<file path="src/rtl/axi_addr_4k_splitter.sv">
// Splits AXI address-phase requests into pieces that never cross a 4KB page.
// INCR bursts are cut at page boundaries; FIXED and WRAP pass through as a single piece.
module axi_addr_4k_splitter #(
    parameter int unsigned ID_WIDTH    = 4,
    parameter int unsigned ADDR_WIDTH  = 32,
    parameter int unsigned LEN_WIDTH   = 8,
    parameter int unsigned SIZE_WIDTH  = 3,
    parameter int unsigned BURST_WIDTH = 2
) (
    input  logic                   clk,
    input  logic                   rst,
    input  logic                   s_valid,
    output logic                   s_ready,
    input  logic [ID_WIDTH-1:0]    s_id,
    input  logic [ADDR_WIDTH-1:0]  s_addr,
    input  logic [LEN_WIDTH-1:0]   s_len,
    input  logic [SIZE_WIDTH-1:0]  s_size,
    input  logic [BURST_WIDTH-1:0] s_burst,
    output logic                   m_valid,
    input  logic                   m_ready,
    output logic [ID_WIDTH-1:0]    m_id,
    output logic [ADDR_WIDTH-1:0]  m_addr,
    output logic [LEN_WIDTH-1:0]   m_len,
    output logic [SIZE_WIDTH-1:0]  m_size,
    output logic [BURST_WIDTH-1:0] m_burst,
    output logic                   m_last
);

    localparam logic [0:0] ST_IDLE = 1'b0;
    localparam logic [0:0] ST_EMIT = 1'b1;

    localparam int unsigned REM_W  = LEN_WIDTH + 1;
    localparam int unsigned CMP_W  = (REM_W > 13) ? REM_W : 13;
    localparam int unsigned PAGE_W = ADDR_WIDTH - 12;

    localparam logic [BURST_WIDTH-1:0] BURST_INCR = BURST_WIDTH'(1);

    // Request context
    logic [0:0]             state_q,    state_d;
    logic [ID_WIDTH-1:0]    id_q,       id_d;
    logic [SIZE_WIDTH-1:0]  size_q,     size_d;
    logic [BURST_WIDTH-1:0] burst_q,    burst_d;
    logic [ADDR_WIDTH-1:0]  cur_addr_q, cur_addr_d;
    logic [REM_W-1:0]       rem_q,      rem_d;

    // Registered piece presented downstream
    logic                   m_valid_q, m_valid_d;
    logic [ID_WIDTH-1:0]    m_id_q,    m_id_d;
    logic [ADDR_WIDTH-1:0]  m_addr_q,  m_addr_d;
    logic [LEN_WIDTH-1:0]   m_len_q,   m_len_d;
    logic [SIZE_WIDTH-1:0]  m_size_q,  m_size_d;
    logic [BURST_WIDTH-1:0] m_burst_q, m_burst_d;
    logic                   m_last_q,  m_last_d;

    logic                   hs;
    logic                   accept;
    logic [11:0]            lo_mask;
    logic [11:0]            aligned_lo;
    logic [12:0]            page_beats;
    logic                   split;
    logic [LEN_WIDTH-1:0]   piece_len;

    // A new request may ride on the final handshake of the previous one.
    assign s_ready = !rst && ((state_q == ST_IDLE) || (m_valid_q && m_ready && m_last_q));
    assign accept  = s_valid && s_ready;
    assign hs      = m_valid_q && m_ready;

    assign m_valid = m_valid_q;
    assign m_id    = m_id_q;
    assign m_addr  = m_addr_q;
    assign m_len   = m_len_q;
    assign m_size  = m_size_q;
    assign m_burst = m_burst_q;
    assign m_last  = m_last_q;

    // Next request context: advance to the next page on a non-final handshake, reload on accept.
    always_comb begin
        state_d    = state_q;
        id_d       = id_q;
        size_d     = size_q;
        burst_d    = burst_q;
        cur_addr_d = cur_addr_q;
        rem_d      = rem_q;

        if (hs) begin
            if (m_last_q) begin
                state_d = ST_IDLE;
            end else begin
                cur_addr_d = {cur_addr_q[ADDR_WIDTH-1:12] + PAGE_W'(1), 12'h000};
                rem_d      = rem_q - (REM_W'(m_len_q) + REM_W'(1));
            end
        end

        if (accept) begin
            state_d    = ST_EMIT;
            id_d       = s_id;
            size_d     = s_size;
            burst_d    = s_burst;
            cur_addr_d = s_addr;
            rem_d      = REM_W'(s_len) + REM_W'(1);
        end
    end

    // Piece shape for the upcoming context, so the outputs can be registered.
    always_comb begin
        lo_mask    = 12'hFFF << size_d;
        aligned_lo = cur_addr_d[11:0] & lo_mask;
        page_beats = (13'h1000 - {1'b0, aligned_lo}) >> size_d;
        split      = (burst_d == BURST_INCR) && (CMP_W'(rem_d) > CMP_W'(page_beats));
        piece_len  = split ? LEN_WIDTH'(page_beats - 13'd1)
                           : LEN_WIDTH'(rem_d - REM_W'(1));
    end

    // Output register load: only when the presented piece changes hands or a request arrives.
    always_comb begin
        m_valid_d = m_valid_q;
        m_id_d    = m_id_q;
        m_addr_d  = m_addr_q;
        m_len_d   = m_len_q;
        m_size_d  = m_size_q;
        m_burst_d = m_burst_q;
        m_last_d  = m_last_q;

        if (hs || accept) begin
            m_valid_d = (state_d == ST_EMIT);
            if (state_d == ST_EMIT) begin
                m_id_d    = id_d;
                m_addr_d  = cur_addr_d;
                m_len_d   = piece_len;
                m_size_d  = size_d;
                m_burst_d = burst_d;
                m_last_d  = !split;
            end
        end
    end

    always_ff @(posedge clk) begin
        if (rst) begin
            state_q    <= ST_IDLE;
            id_q       <= '0;
            size_q     <= '0;
            burst_q    <= '0;
            cur_addr_q <= '0;
            rem_q      <= '0;
            m_valid_q  <= 1'b0;
            m_id_q     <= '0;
            m_addr_q   <= '0;
            m_len_q    <= '0;
            m_size_q   <= '0;
            m_burst_q  <= '0;
            m_last_q   <= 1'b0;
        end else begin
            state_q    <= state_d;
            id_q       <= id_d;
            size_q     <= size_d;
            burst_q    <= burst_d;
            cur_addr_q <= cur_addr_d;
            rem_q      <= rem_d;
            m_valid_q  <= m_valid_d;
            m_id_q     <= m_id_d;
            m_addr_q   <= m_addr_d;
            m_len_q    <= m_len_d;
            m_size_q   <= m_size_d;
            m_burst_q  <= m_burst_d;
            m_last_q   <= m_last_d;
        end
    end

endmodule

</file>
<file path="config.mk">
export PLATFORM = asap7
export DESIGN_NAME = axi_addr_4k_splitter
export DESIGN_NICKNAME = d
export VERILOG_FILES = /design/src/rtl/axi_addr_4k_splitter.sv
export SDC_FILE = /design/constraint.sdc
export NUM_CORES = 1
export LEC_CHECK = 0
export ABC_AREA = 1
export ABC_CLOCK_PERIOD_IN_PS = 1260
export BUFFER_PORTS_ARGS = -buffer_cell BUFx2_ASAP7_75t_R
export CORE_ASPECT_RATIO = 1.4
export CORE_UTILIZATION = 30
export CORNER = BC
export CTS_CLUSTER_SIZE = 25
export DETAILED_ROUTE_END_ITERATION = 10
export GPL_ROUTABILITY_DRIVEN = 0
export GPL_TIMING_DRIVEN = 0
export PLACE_DENSITY_LB_ADDON = 0.3
export SYNTH_ARGS = -nofsm -noshare
export SYNTH_HDL_FRONTEND = slang
export SYNTH_SLANG_ARGS = --single-unit
</file>
<file path="constraint.sdc">
# times in ps, capacitances in fF
create_clock -name clk -period 1260 [get_ports clk]
set_input_delay 63 -clock clk [delete_from_list [all_inputs] [get_ports clk]]
set_output_delay 63 -clock clk [all_outputs]
set_load 2 [all_outputs]
</file>
==> metrics.md, run 1 <==
| Metric | Value |
|---|---|
| Run status | completed |
| Count of filler cells inserted in the layout | 1905 |
| M3 WL | 1.58 mm |
| HP Class | in -> reg |
| MaxCap Viol Count | 0 |
| Clock tree from TritonCTS | built |
| Worst voltage drop across the vdd grid | 1350 uV |
| Layout cell share with drive strength beyond 1 | 0.285 |
| Proportion of synthesized chip area in sequential cells | 0.255 |
| DRC violation total after the first TritonRoute iteration | 91 |
| Worst endpoint data arrival time | 611 ps |
| Max-Slew Margin vs Limit | 0.756 |
| Post-route antenna net violation count | 0 |
| Global-route wire length before repair | 4.46 mm |
| Mean instance size in the synthesized netlist | 0.115 sq um |
| Effective utilization at floorplan | 0.302 |
| CTS root buf | BUFx8_ASAP7_75t_R |
| Detailed Routing Iterations Pass 1 | 4 |
| Global-route congestion overflow total | 0 |
| Fraction of registers with async set or reset after synthesis | 0 |
| P_leak | 79.7 nW |
| Shortest clock period the worst path allows after layout | 575 ps |
| Slew Viols, Final | 0 |
| Flop and latch count out of synthesis | 102 |
| FMAX | 1.74 GHz |
| Number of vias per cell | 6.64 |
| Number of failing setup endpoints in the final timing report | 0 |
| Die Height | 25.3 um |
| Total power consumption of the routed design | 0.431 mW |
| Total core area | 386 sq um |
| Setup WS pre-CTS | 676 ps |
| ANT cells | 0 |
| Cell Area, Synth | 117 sq um |
| Transition time at the pin with the least slew margin | 78.0 ps |
| Top layer in use | M5 |
| Total Neg Setup Slack | 0 ps |
| Cell area after placement | 129 sq um |
| Dpl cells | 1289 |
| Most used flip-flop cell after synthesis | DFFHQNx1_ASAP7_75t_R |
| Number of distinct library cells after synthesis | 35 |
| Worst-skew pair later-pin latency | 46 ps |
| Cells after synthesis | 1014 |
| Post-route fraction of the period consumed by the critical path | 0.456 |
| Horizontal extent of the die | 18.7 um |
| Area Growth Syn to Fin | 12.9% |
| Peak fanout along the critical path | 10 |
| DRC | 0 |
| Yosys warning total | 1 |
| Count of standard-cell rows | 86 |
| Routed Wire Length | 2.95 mm |
| Total track usage | 0.0763 |
| Wire length per cell after detailed routing | 2.26 um |
| Kind of start point of the critical path | register |
| Setup crit end kind | register |
| Post-route non-filler standard cell count | 1305 |
| Cell Pwr Density | 3270 nW/um^2 |
| Post-cts repair resize count | 0 |
| Half-perimeter wire length of the detailed placement result | 2.41 mm |
| Vias after detailed routing | 8668 |
| Length of routed wiring on M2 | 1.10 mm |
| Nets | 1184 |
| Setup clock skew after layout | 4.25 ps |
| Final hold vios | 0 |
| Port Buffer Count | 103 |
| Crit path setup slack, layout | 685 ps |
| Start-to-end type of the worst setup path | reg -> reg |
| Number of buffers inserted to repair setup after CTS | 0 |
| Sinks on the clock net | 102 |
| M4 WL post-DR | 198 um |
| Clock-pin slew reported for the worst setup and hold paths after clock tree synthesis | 15 ps |
| Die Footprint | 473 sq um |
| I/O Pins | 105 |
| Synthesized net count | 1070 |
| Total of hold buffers inserted after clock tree synthesis | 0 |
| Pin count of the biggest net entering global routing | 17 |
| Required time worst endpoint | 1296 ps |
| Setup repair after global routing missed its margin | no |
| Level count of the clock H-tree | 3 |
| TritonCTS buffer count | 9 |
| Finished layout cell area | 132 sq um |
| Maximum root-to-sink buffer count | 2 |
| Vias in the first global route | 8173 |
final timing paths:
path	start	end	slack [ps]	cells after the start
worst max-delay path	m_last	m_len[6]	685	25
worst max register to register	m_last	m_len[6]	685	25
worst min-delay path	s_addr[16]	m_addr[16]	35	3
worst min register to register	m_burst[0]	m_burst[0]	37	1
registers in the layout, indices dropped and copies added (netlist names):
register / flops
cur_addr_q: 32
m_addr: 32
rem_q: 9
m_len: 8
id_q: 4
m_id: 4
m_size: 3
size_q: 3
burst_q: 2
m_burst: 2
m_last: 1
m_valid: 1
state_q: 1
logic make-up after synthesis:
logic type               count (synthesis)  share of synthesized area
AO/OA/AOI/OAI                          339                      0.311
XOR/XNOR                                26                     0.0360
adder cells (fa/ha/maj)                  5                    0.00750
buffers and inverters                  212                     0.0962
flip-flops                             102                      0.255
AND/OR/NAND/NOR                        330                      0.295
metal layers:
metal	vias to the layer above	GRT usage
M3	326	0.171
M2	4792	0.158
M5	0	0.0204
M4	70	0.0169
M1	3480	-
M6	0	0
M7	-	0
cell usage after synthesis, types with 5 or more instances:
| cell type | instances | area [sq um] |
|---|---|---|
| INVx1_ASAP7_75t_R | 150 | 6.56 |
| NOR2x1_ASAP7_75t_R | 137 | 12.0 |
| DFFHQNx1_ASAP7_75t_R | 102 | 29.7 |
| AOI21x1_ASAP7_75t_R | 95 | 11.1 |
| AO21x1_ASAP7_75t_R | 91 | 7.96 |
| OAI21x1_ASAP7_75t_R | 90 | 10.5 |
| NAND2x1_ASAP7_75t_R | 65 | 5.69 |
| OA21x2_ASAP7_75t_R | 54 | 5.51 |
| BUFx2_ASAP7_75t_R | 44 | 3.21 |
| NAND3x1_ASAP7_75t_R | 35 | 5.61 |
| AND2x2_ASAP7_75t_R | 31 | 2.71 |
| AND3x1_ASAP7_75t_R | 19 | 1.66 |
| XOR2x2_ASAP7_75t_R | 18 | 2.89 |
| NOR3x1_ASAP7_75t_R | 12 | 1.92 |
| NAND2x2_ASAP7_75t_R | 11 | 1.60 |
| BUFx3_ASAP7_75t_R | 8 | 0.700 |
| NOR2x2_ASAP7_75t_R | 7 | 1.02 |
| INVx2_ASAP7_75t_R | 6 | 0.350 |
| XNOR2x2_ASAP7_75t_R | 6 | 0.962 |
| OR2x2_ASAP7_75t_R | 5 | 0.437 |
metrics by stage:
stage          hold WS (ps)   util
6_report               35.1  0.341
5_1_grt                32.1  0.341
4_1_cts                32.6  0.341
3_5_place_dp           36.9  0.335
3_3_place_gp           36.1  0.335
2_1_floorplan          35.1      -
critical path, cell delays in order (launching register included):
cell and delay [ps]:
DFFHQNx1_ASAP7_75t_R 64, NOR3x1_ASAP7_75t_R 24, OAI21x1_ASAP7_75t_R 26, BUFx4f_ASAP7_75t_R 27, NOR3x1_ASAP7_75t_R 20, NOR2x1_ASAP7_75t_R 18, NOR2x1_ASAP7_75t_R 16, AOI21x1_ASAP7_75t_R 22
NAND2x2_ASAP7_75t_R 15, NOR2x2_ASAP7_75t_R 21, NOR2x1_ASAP7_75t_R 18, OAI21x1_ASAP7_75t_R 22, INVx2_ASAP7_75t_R 11, OAI21x1_ASAP7_75t_R 16, AOI21x1_ASAP7_75t_R 15, AOI21x1_ASAP7_75t_R 24
XOR2x2_ASAP7_75t_R 31, NAND3x1_ASAP7_75t_R 13, NOR2x1_ASAP7_75t_R 10, AOI21x1_ASAP7_75t_R 37, NAND3x1_ASAP7_75t_R 17, NAND2x2_ASAP7_75t_R 21, NOR3x2_ASAP7_75t_R 21, NAND2x1_ASAP7_75t_R 21
OAI21x1_ASAP7_75t_R 11, AOI21x1_ASAP7_75t_R 9
final cells by class:
type / count / area [sq um] / area share
sequential: 102 / 29.7 / 0.226
multi-input combinational: 700 / 75.7 / 0.574
inverter: 158 / 7.06 / 0.0536
clock inverter: 3 / 0.510 / 0.00387
buffer: 54 / 4.17 / 0.0316
timing repair buffer: 103 / 7.51 / 0.0570
clock buffer: 13 / 2.07 / 0.0157
tap: 172 / 5.02 / 0.0381
cells in the final DEF, fill, tap and decap left out, types with 3 or more instances in the layout:
| cell | instances |
|---|---|
| NOR2x1_ASAP7_75t_R | 137 |
| INVx3_ASAP7_75t_R | 3 |
| NAND2x2_ASAP7_75t_R | 11 |
| NAND2x1_ASAP7_75t_R | 65 |
| NAND3x1_ASAP7_75t_R | 35 |
| DFFHQNx1_ASAP7_75t_R | 102 |
| XNOR2x2_ASAP7_75t_R | 6 |
| BUFx2_ASAP7_75t_R | 149 |
| AOI21x1_ASAP7_75t_R | 95 |
| NOR2x2_ASAP7_75t_R | 7 |
| OA21x2_ASAP7_75t_R | 54 |
| AOI22x1_ASAP7_75t_R | 3 |
| AND3x1_ASAP7_75t_R | 19 |
| XOR2x2_ASAP7_75t_R | 18 |
| AO21x1_ASAP7_75t_R | 91 |
| FAx1_ASAP7_75t_R | 3 |
| INVx2_ASAP7_75t_R | 6 |
| NOR3x1_ASAP7_75t_R | 12 |
| OA211x2_ASAP7_75t_R | 3 |
| OAI21x1_ASAP7_75t_R | 90 |
| BUFx8_ASAP7_75t_R | 9 |
| AND2x2_ASAP7_75t_R | 31 |
| AND5x1_ASAP7_75t_R | 3 |
| OR2x2_ASAP7_75t_R | 5 |
| INVx1_ASAP7_75t_R | 150 |
| BUFx3_ASAP7_75t_R | 8 |
power by group:
group / switching, mW / total [mW] / internal, mW
sequential: 0.00457 / 0.138 / 0.133
clock: 0.0468 / 0.0904 / 0.0436
combinational: 0.129 / 0.203 / 0.0739
total: 0.180 / 0.431 / 0.251
Power figures use the tool's default switching activity.
==> run 2, diff against run 1 <==
--- a/config.mk
+++ b/config.mk
@@ -6,7 +6,7 @@
 export NUM_CORES = 1
 export LEC_CHECK = 0
 export ABC_AREA = 1
-export ABC_CLOCK_PERIOD_IN_PS = 1260
+export ABC_CLOCK_PERIOD_IN_PS = 465
 export BUFFER_PORTS_ARGS = -buffer_cell BUFx2_ASAP7_75t_R
 export CORE_ASPECT_RATIO = 1.4
 export CORE_UTILIZATION = 30
==> constraint.sdc (replaced) <==
# times in ps, capacitances in fF
create_clock -name clk -period 465 [get_ports clk]
set_input_delay 23.25 -clock clk [delete_from_list [all_inputs] [get_ports clk]]
set_output_delay 23.25 -clock clk [all_outputs]
set_load 2 [all_outputs]
==> run 2 against run 1 <==
  * The flow now finishes with violations (setup timing)
  * Sequential share of layout area fell by 1.8 points
  * Count of clock-buffer cells in the layout rose by 1
  * Hold slack got worse by 29 ps
  * Core utilization rose by 3.0 points
  * Register-to-register slack got worse by 720 ps
  * First-iteration DRC count fell by 4.4%
  * Clock power rose to 3.1 times the previous value
  * Critical endpoint is now m_len[3]
  * Largest power group unchanged
==> metrics.md, run 2 (synthesis results as in run 1) <==
| Metric | Value |
|---|---|
| Vias in the first global route | 8414 (+2.9%) |
| Top library cells by usage in the layout, fill and taps aside | 153 x BUFx2_ASAP7_75t_R, 143 x INVx1_ASAP7_75t_R, 132 x NOR2x1_ASAP7_75t_R |
| Required time worst endpoint | 500 ps (-796 ps) |
| DRC | 0 (unchanged) |
| Horizontal extent of the die | 18.7 um (unchanged) |
| Failing checks | setup timing |
| Endpoint of the worst hold path | m_addr[31] |
| Cell Pwr Density | 9030 nW/um^2 (+180%) |
| Total power consumption of the routed design | 1.29 mW (+200%) |
| Maximum root-to-sink buffer count | 2 (unchanged) |
| Total Neg Setup Slack | -260 ps (-260 ps) |
| Area occupied by multi-input gates | 77.6 sq um (+2.5%) |
| Setup repair after global routing missed its margin | yes |
| Most common library cell in the layout ignoring fill and taps | BUFx2_ASAP7_75t_R |
| P_leak | 91.6 nW (+15%) |
| Transition time at the pin with the least slew margin | 59.2 ps (-18.8 ps) |
| Run status | finished, violations left |
| Setup clock skew after layout | 3.76 ps (-0.493 ps) |
| Launch instance of the worst min-delay path | s_addr[31] |
| MaxCap Viol Count | 0 (unchanged) |
| CTS root buf | BUFx8_ASAP7_75t_R |
| Final core occ | 0.371 (+0.0297) |
| HP Class | in -> reg |
| Global-route wire length before repair | 4.55 mm (+2.1%) |
| Startpoint of the worst-slack reg-to-reg timing path | m_last |
| Die Height | 25.3 um (unchanged) |
| Area Growth Syn to Fin | 22.8% |
| DRC violation total after the first TritonRoute iteration | 87 (-4.4%) |
| Count of standard-cell rows | 86 (unchanged) |
| Count of filler cells inserted in the layout | 1968 (+3.3%) |
| TritonCTS buffer count | 9 (unchanged) |
| Worst endpoint data arrival time | 536 ps (-75 ps) |
| ANT cells | 0 (unchanged) |
| Detailed Routing Iterations Pass 1 | 4 (unchanged) |
| Final hold vios | 0 (unchanged) |
| Setup crit end kind | register |
| Global-route congestion overflow total | 0 (unchanged) |
| Routed Wire Length | 3.01 mm (+2.1%) |
| Master of the slowest instance on the critical path | DFFHQNx2_ASAP7_75t_R |
| Kind of start point of the critical path | register |
| Sinks on the clock net | 102 (unchanged) |
| Slew Viols, Final | 0 (unchanged) |
| Worst hold stages | 4 (+1) |
| Effective utilization at floorplan | 0.302 (unchanged) |
| Port Buffer Count | 103 (unchanged) |
| Number of vias per cell | 6.47 (-2.6%) |
| FMAX | 2.00 GHz (+15%) |
| Largest stage delay on the critical path | 52 ps (-12 ps) |
| Reg-to-reg setup timing slack | -36 ps (-720 ps) |
| Post-route antenna net violation count | 0 (unchanged) |
| Crit path setup slack, layout | -35.6 ps (-720 ps) |
| Level count of the clock H-tree | 3 (unchanged) |
| Max-Slew Margin vs Limit | 0.815 (+0.0588) |
| Crit Reg-Reg Endpoint | m_len[3] |
| Sequential cell area in the final layout | 29.8 sq um (about the same) |
| Clock-pin slew reported for the worst setup and hold paths after clock tree synthesis | 15 ps (about the same) |
| Worst Setup SP | m_last |
| Wire length per cell after detailed routing | 2.16 um (-4.6%) |
| Peak fanout along the critical path | 8 (-2) |
| Half-perimeter wire length of the detailed placement result | 2.45 mm (+1.7%) |
| Vias after detailed routing | 9040 (+4.3%) |
| Layout cell share with drive strength beyond 1 | 0.363 (+0.0782) |
| Nets | 1277 (+7.9%) |
| I/O Pins | 105 (unchanged) |
| Number of failing setup endpoints in the final timing report | 9 (+9) |
| Clock tree from TritonCTS | built |
| Die Footprint | 473 sq um (unchanged) |
| Shortest clock period the worst path allows after layout | 501 ps (-74.6 ps) |
| Pin count of the biggest net entering global routing | 16 (-1) |
| Post-route fraction of the period consumed by the critical path | 1.08 (+0.620) |
| Length in cells of the worst reg-to-reg path | 30 (+20%) |
| Total core area | 386 sq um (unchanged) |
| Worst voltage drop across the vdd grid | 4560 uV (+240%) |
| Total track usage | 0.0781 (+0.00173) |
| Start-to-end type of the worst setup path | reg -> reg |
| Worst-skew pair later-pin latency | 45 ps (about the same) |
## run 2: layout make-up
type,instances,area share
clock inverters,1,0.000509
repair buffers,196,0.114
plain buffers,54,0.0316
inverters,158,0.0505
well taps,172,0.0350
multi-input cells,700,0.542
clock buffers,14,0.0189
flip-flops and latches,102,0.208
## run 2: how the worst max path moves through the flow
stage | to | slack, ps | cells past startpoint
global placement | m_len[7] | -80 | 27
global route | m_len[3] | -56 | 28
finish | m_len[3] | -36 | 30
CTS | m_len[6] | -35 | 29
detailed placement | m_len[7] | -82 | 27
floorplan | m_len[7] | -33 | 27
## run 2: timing repair
action                                  4_1_cts  5_1_grt
hold buffers                                  8        0
resized for setup                            36       14
hold endpoints to repair                     15        0
setup buffers                                67       17
cloned                                        1        0
pin swaps                                    69       42
endpoints found under the setup margin        9       11
## run 2: through the flow
step                instance area (sq um)  setup WS, ps  instances  hold slack [ps]
CTS                                   141         -35.1       1380             3.54
detailed placement                    129         -82.3       1289             36.6
global route                          143         -55.9       1397             3.57
finish                                143         -35.6       1397             5.82
floorplan                             117         -33.2       1014             27.6
global placement                      129         -80.5       1289             36.1
## run 2: report_power, final
group	internal, mW	switching (mW)
Combinational	0.264	0.380
Sequential	0.361	0.0121
Clock	0.156	0.120
Total	0.781	0.513
## run 2: metal layers
layer,routed length [um],global-route usage
M6,0,0
M7,0,0
M3,1700,0.185
M5,62,0.0182
M4,190,0.0174
M2,1060,0.152
## run 2: critical path, delay by kind of cell (launching register included)
family / cells / cell delay (ps)
simple gates: 16 / 189
compound gates: 7 / 109
buf+inv: 6 / 95
flops: 1 / 52
xor+xnor: 1 / 35
==> run 3, diff against run 2 <==
--- a/config.mk
+++ b/config.mk
@@ -6,7 +6,7 @@
 export NUM_CORES = 1
 export LEC_CHECK = 0
 export ABC_AREA = 1
-export ABC_CLOCK_PERIOD_IN_PS = 465
+export ABC_CLOCK_PERIOD_IN_PS = 600
 export BUFFER_PORTS_ARGS = -buffer_cell BUFx2_ASAP7_75t_R
 export CORE_ASPECT_RATIO = 1.4
 export CORE_UTILIZATION = 30
==> constraint.sdc (replaced) <==
# times in ps, capacitances in fF
create_clock -name clk -period 600 [get_ports clk]
set_input_delay 30 -clock clk [delete_from_list [all_inputs] [get_ports clk]]
set_output_delay 30 -clock clk [all_outputs]
set_load 2 [all_outputs]
==> run 3 against run 2 <==
  * The flow now finishes without violations
  * Non-clock buffer count shrank 91
  * Register-to-register slack gained 60 ps
  * Wire length shrank 2.1%
  * Largest power group unchanged
  * Highest routed layer unchanged
  * Sequential share of layout area grew 1.8 points
  * Sequential power shrank 23%
  * Largest cell class unchanged
==> metrics.md, run 3 (synthesis results as in run 1) <==
| Metric | Value |
|---|---|
| Run status | completed |
| I/O Pins | 105 (unchanged) |
| Shortest clock period the worst path allows after layout | 575 ps (+74.8 ps) |
| Post-cts repair resize count | 0 (-100%) |
| Total of hold buffers inserted after clock tree synthesis | 1 (-7) |
| Global-route congestion overflow total | 0 (unchanged) |
| Peak fanout along the critical path | 10 (+2) |
| Critical path capture point | m_len[6] |
| Sinks on the clock net | 102 (unchanged) |
| Kind of start point of the critical path | register |
| Total Neg Setup Slack | 0 ps (+260 ps) |
| Port Buffer Count | 103 (unchanged) |
| HP Class | in -> reg |
| Post-route fraction of the period consumed by the critical path | 0.959 (-0.118) |
| Largest stage delay on the critical path | 64 ps (+12 ps) |
| Vias after detailed routing | 8682 (-4.0%) |
| Horizontal extent of the die | 18.7 um (unchanged) |
| Maximum root-to-sink buffer count | 2 (unchanged) |
| Total track usage | 0.0763 (-0.00173) |
| ANT cells | 0 (unchanged) |
| Number of failing setup endpoints in the final timing report | 0 (-9) |
| Clock tree from TritonCTS | built |
| Final hold vios | 0 (unchanged) |
| Length in cells of the worst reg-to-reg path | 25 (-17%) |
| Startpoint of the worst-slack reg-to-reg timing path | m_last |
| Reg-to-reg setup timing slack | 25 ps (+60 ps) |
| Start-to-end type of the worst setup path | reg -> reg |
| Required time worst endpoint | 636 ps (+136 ps) |
| Detailed Routing Iterations Pass 1 | 4 (unchanged) |
| Die Footprint | 473 sq um (unchanged) |
| Worst endpoint data arrival time | 612 ps (+76 ps) |
| Global-route wire length before repair | 4.46 mm (-2.1%) |
| Count of standard-cell rows | 86 (unchanged) |
| TritonCTS buffer count | 9 (unchanged) |
| Slew Viols, Final | 0 (unchanged) |
| Max-Slew Margin vs Limit | 0.755 (-0.0601) |
| Half-perimeter wire length of the detailed placement result | 2.41 mm (-1.7%) |
| Number of buffers inserted to repair setup after CTS | 0 (-100%) |
| Routed Wire Length | 2.95 mm (-2.1%) |
| Most common library cell in the layout ignoring fill and taps | BUFx2_ASAP7_75t_R |
| FMAX | 1.74 GHz (-13%) |
| DRC | 0 (unchanged) |
| Total core area | 386 sq um (unchanged) |
| Setup WS pre-CTS | 29.0 ps (+111 ps) |
| Transition time at the pin with the least slew margin | 78.4 ps (+19.2 ps) |
| Worst hold stages | 3 (-1) |
| Setup repair after global routing missed its margin | no |
| Crit path setup slack, layout | 24.7 ps (+60.2 ps) |
| Effective utilization at floorplan | 0.302 (unchanged) |
| Die Height | 25.3 um (unchanged) |
| Layout cell share with drive strength beyond 1 | 0.286 (-0.0769) |
| Setup clock skew after layout | 4.13 ps (+0.371 ps) |
| Level count of the clock H-tree | 3 (unchanged) |
| Cell Pwr Density | 6860 nW/um^2 (-24%) |
| Total power consumption of the routed design | 0.905 mW (-30%) |
| Master of the slowest instance on the critical path | DFFHQNx1_ASAP7_75t_R |
| Pin count of the biggest net entering global routing | 17 (+1) |
| Worst voltage drop across the vdd grid | 2830 uV (-38%) |
| Worst Setup SP | m_last |
| MaxCap Viol Count | 0 (unchanged) |
| Clock-pin slew reported for the worst setup and hold paths after clock tree synthesis | 15 ps (about the same) |
| P_leak | 79.8 nW (-13%) |
| Worst-skew pair later-pin latency | 46 ps (about the same) |
| Wire length per cell after detailed routing | 2.26 um (+4.7%) |
| Top library cells by usage in the layout, fill and taps aside | 151 x BUFx2_ASAP7_75t_R, 150 x INVx1_ASAP7_75t_R, 137 x NOR2x1_ASAP7_75t_R |
| CTS root buf | BUFx8_ASAP7_75t_R |
| Post-route antenna net violation count | 0 (unchanged) |
| Area Growth Syn to Fin | 13.1% |
| Most frequent CP cell | AOI21x1_ASAP7_75t_R |
| Number of vias per cell | 6.64 (+2.7%) |
| Nets | 1186 (-7.1%) |
| Crit Reg-Reg Endpoint | m_len[6] |
| DRC violation total after the first TritonRoute iteration | 100 (+15%) |
| Vias in the first global route | 8176 (-2.8%) |
| Setup crit end kind | register |
[run 3: worst min path at each step]
stage	to	start
2_1_floorplan	cur_addr_q[2]	s_addr[2]
3_3_place_gp	m_addr[13]	m_addr[13]
3_5_place_dp	m_burst[0]	m_burst[0]
4_1_cts	m_addr[15]	s_addr[15]
5_1_grt	cur_addr_q[27]	s_addr[27]
6_report	m_addr[14]	s_addr[14]
[run 3: where the power goes]
group / leakage, nW / total (mW) / internal (mW) / switching, mW
registers: 16.7 / 0.289 / 0.280 / 0.00960
clock network: 2.01 / 0.190 / 0.0915 / 0.0983
logic: 61.1 / 0.426 / 0.155 / 0.270
total: 79.8 / 0.905 / 0.527 / 0.378
[run 3: final cells by class]
cell class                      instances  area, sq um
Buffer                                 54         4.17
Clock buffer                           13         2.07
Clock inverter                          3        0.510
Fill cell                            1907          254
Inverter                              158         7.06
Multi-Input combinational cell        700         75.7
Sequential cell                       102         29.7
Tap cell                              172         5.02
Timing Repair Buffer                  105         7.65
[run 3: per-stage QoR]
step	hold slack [ps]	area (sq um)	util	cells
floorplan	34.4	117	-	1014
global placement	36.1	129	0.335	1289
detailed placement	36.9	129	0.335	1289
CTS	0.375	132	0.341	1306
global route	0.464	132	0.342	1307
finish	2.35	132	0.342	1307
[run 3: routing by layer]
layer  global-route usage  vias up  routed length (um)
M2                  0.158     4794                1090
M6                      0        0                   0
M4                 0.0170       71                 198
M3                  0.171      333                1580
M7                      0        -                   0
M5                 0.0204        0                  81
M1                      -     3484                   -
[run 3: worst max-delay path: cells and delay by family (launching register included)]
family | cells | cell delay (ps)
flip-flops | 1 | 64
AO/OA/AOI/OAI | 9 | 181
AND/OR/NAND/NOR | 13 | 236
buffers and inverters | 2 | 38
XOR/XNOR | 1 | 31
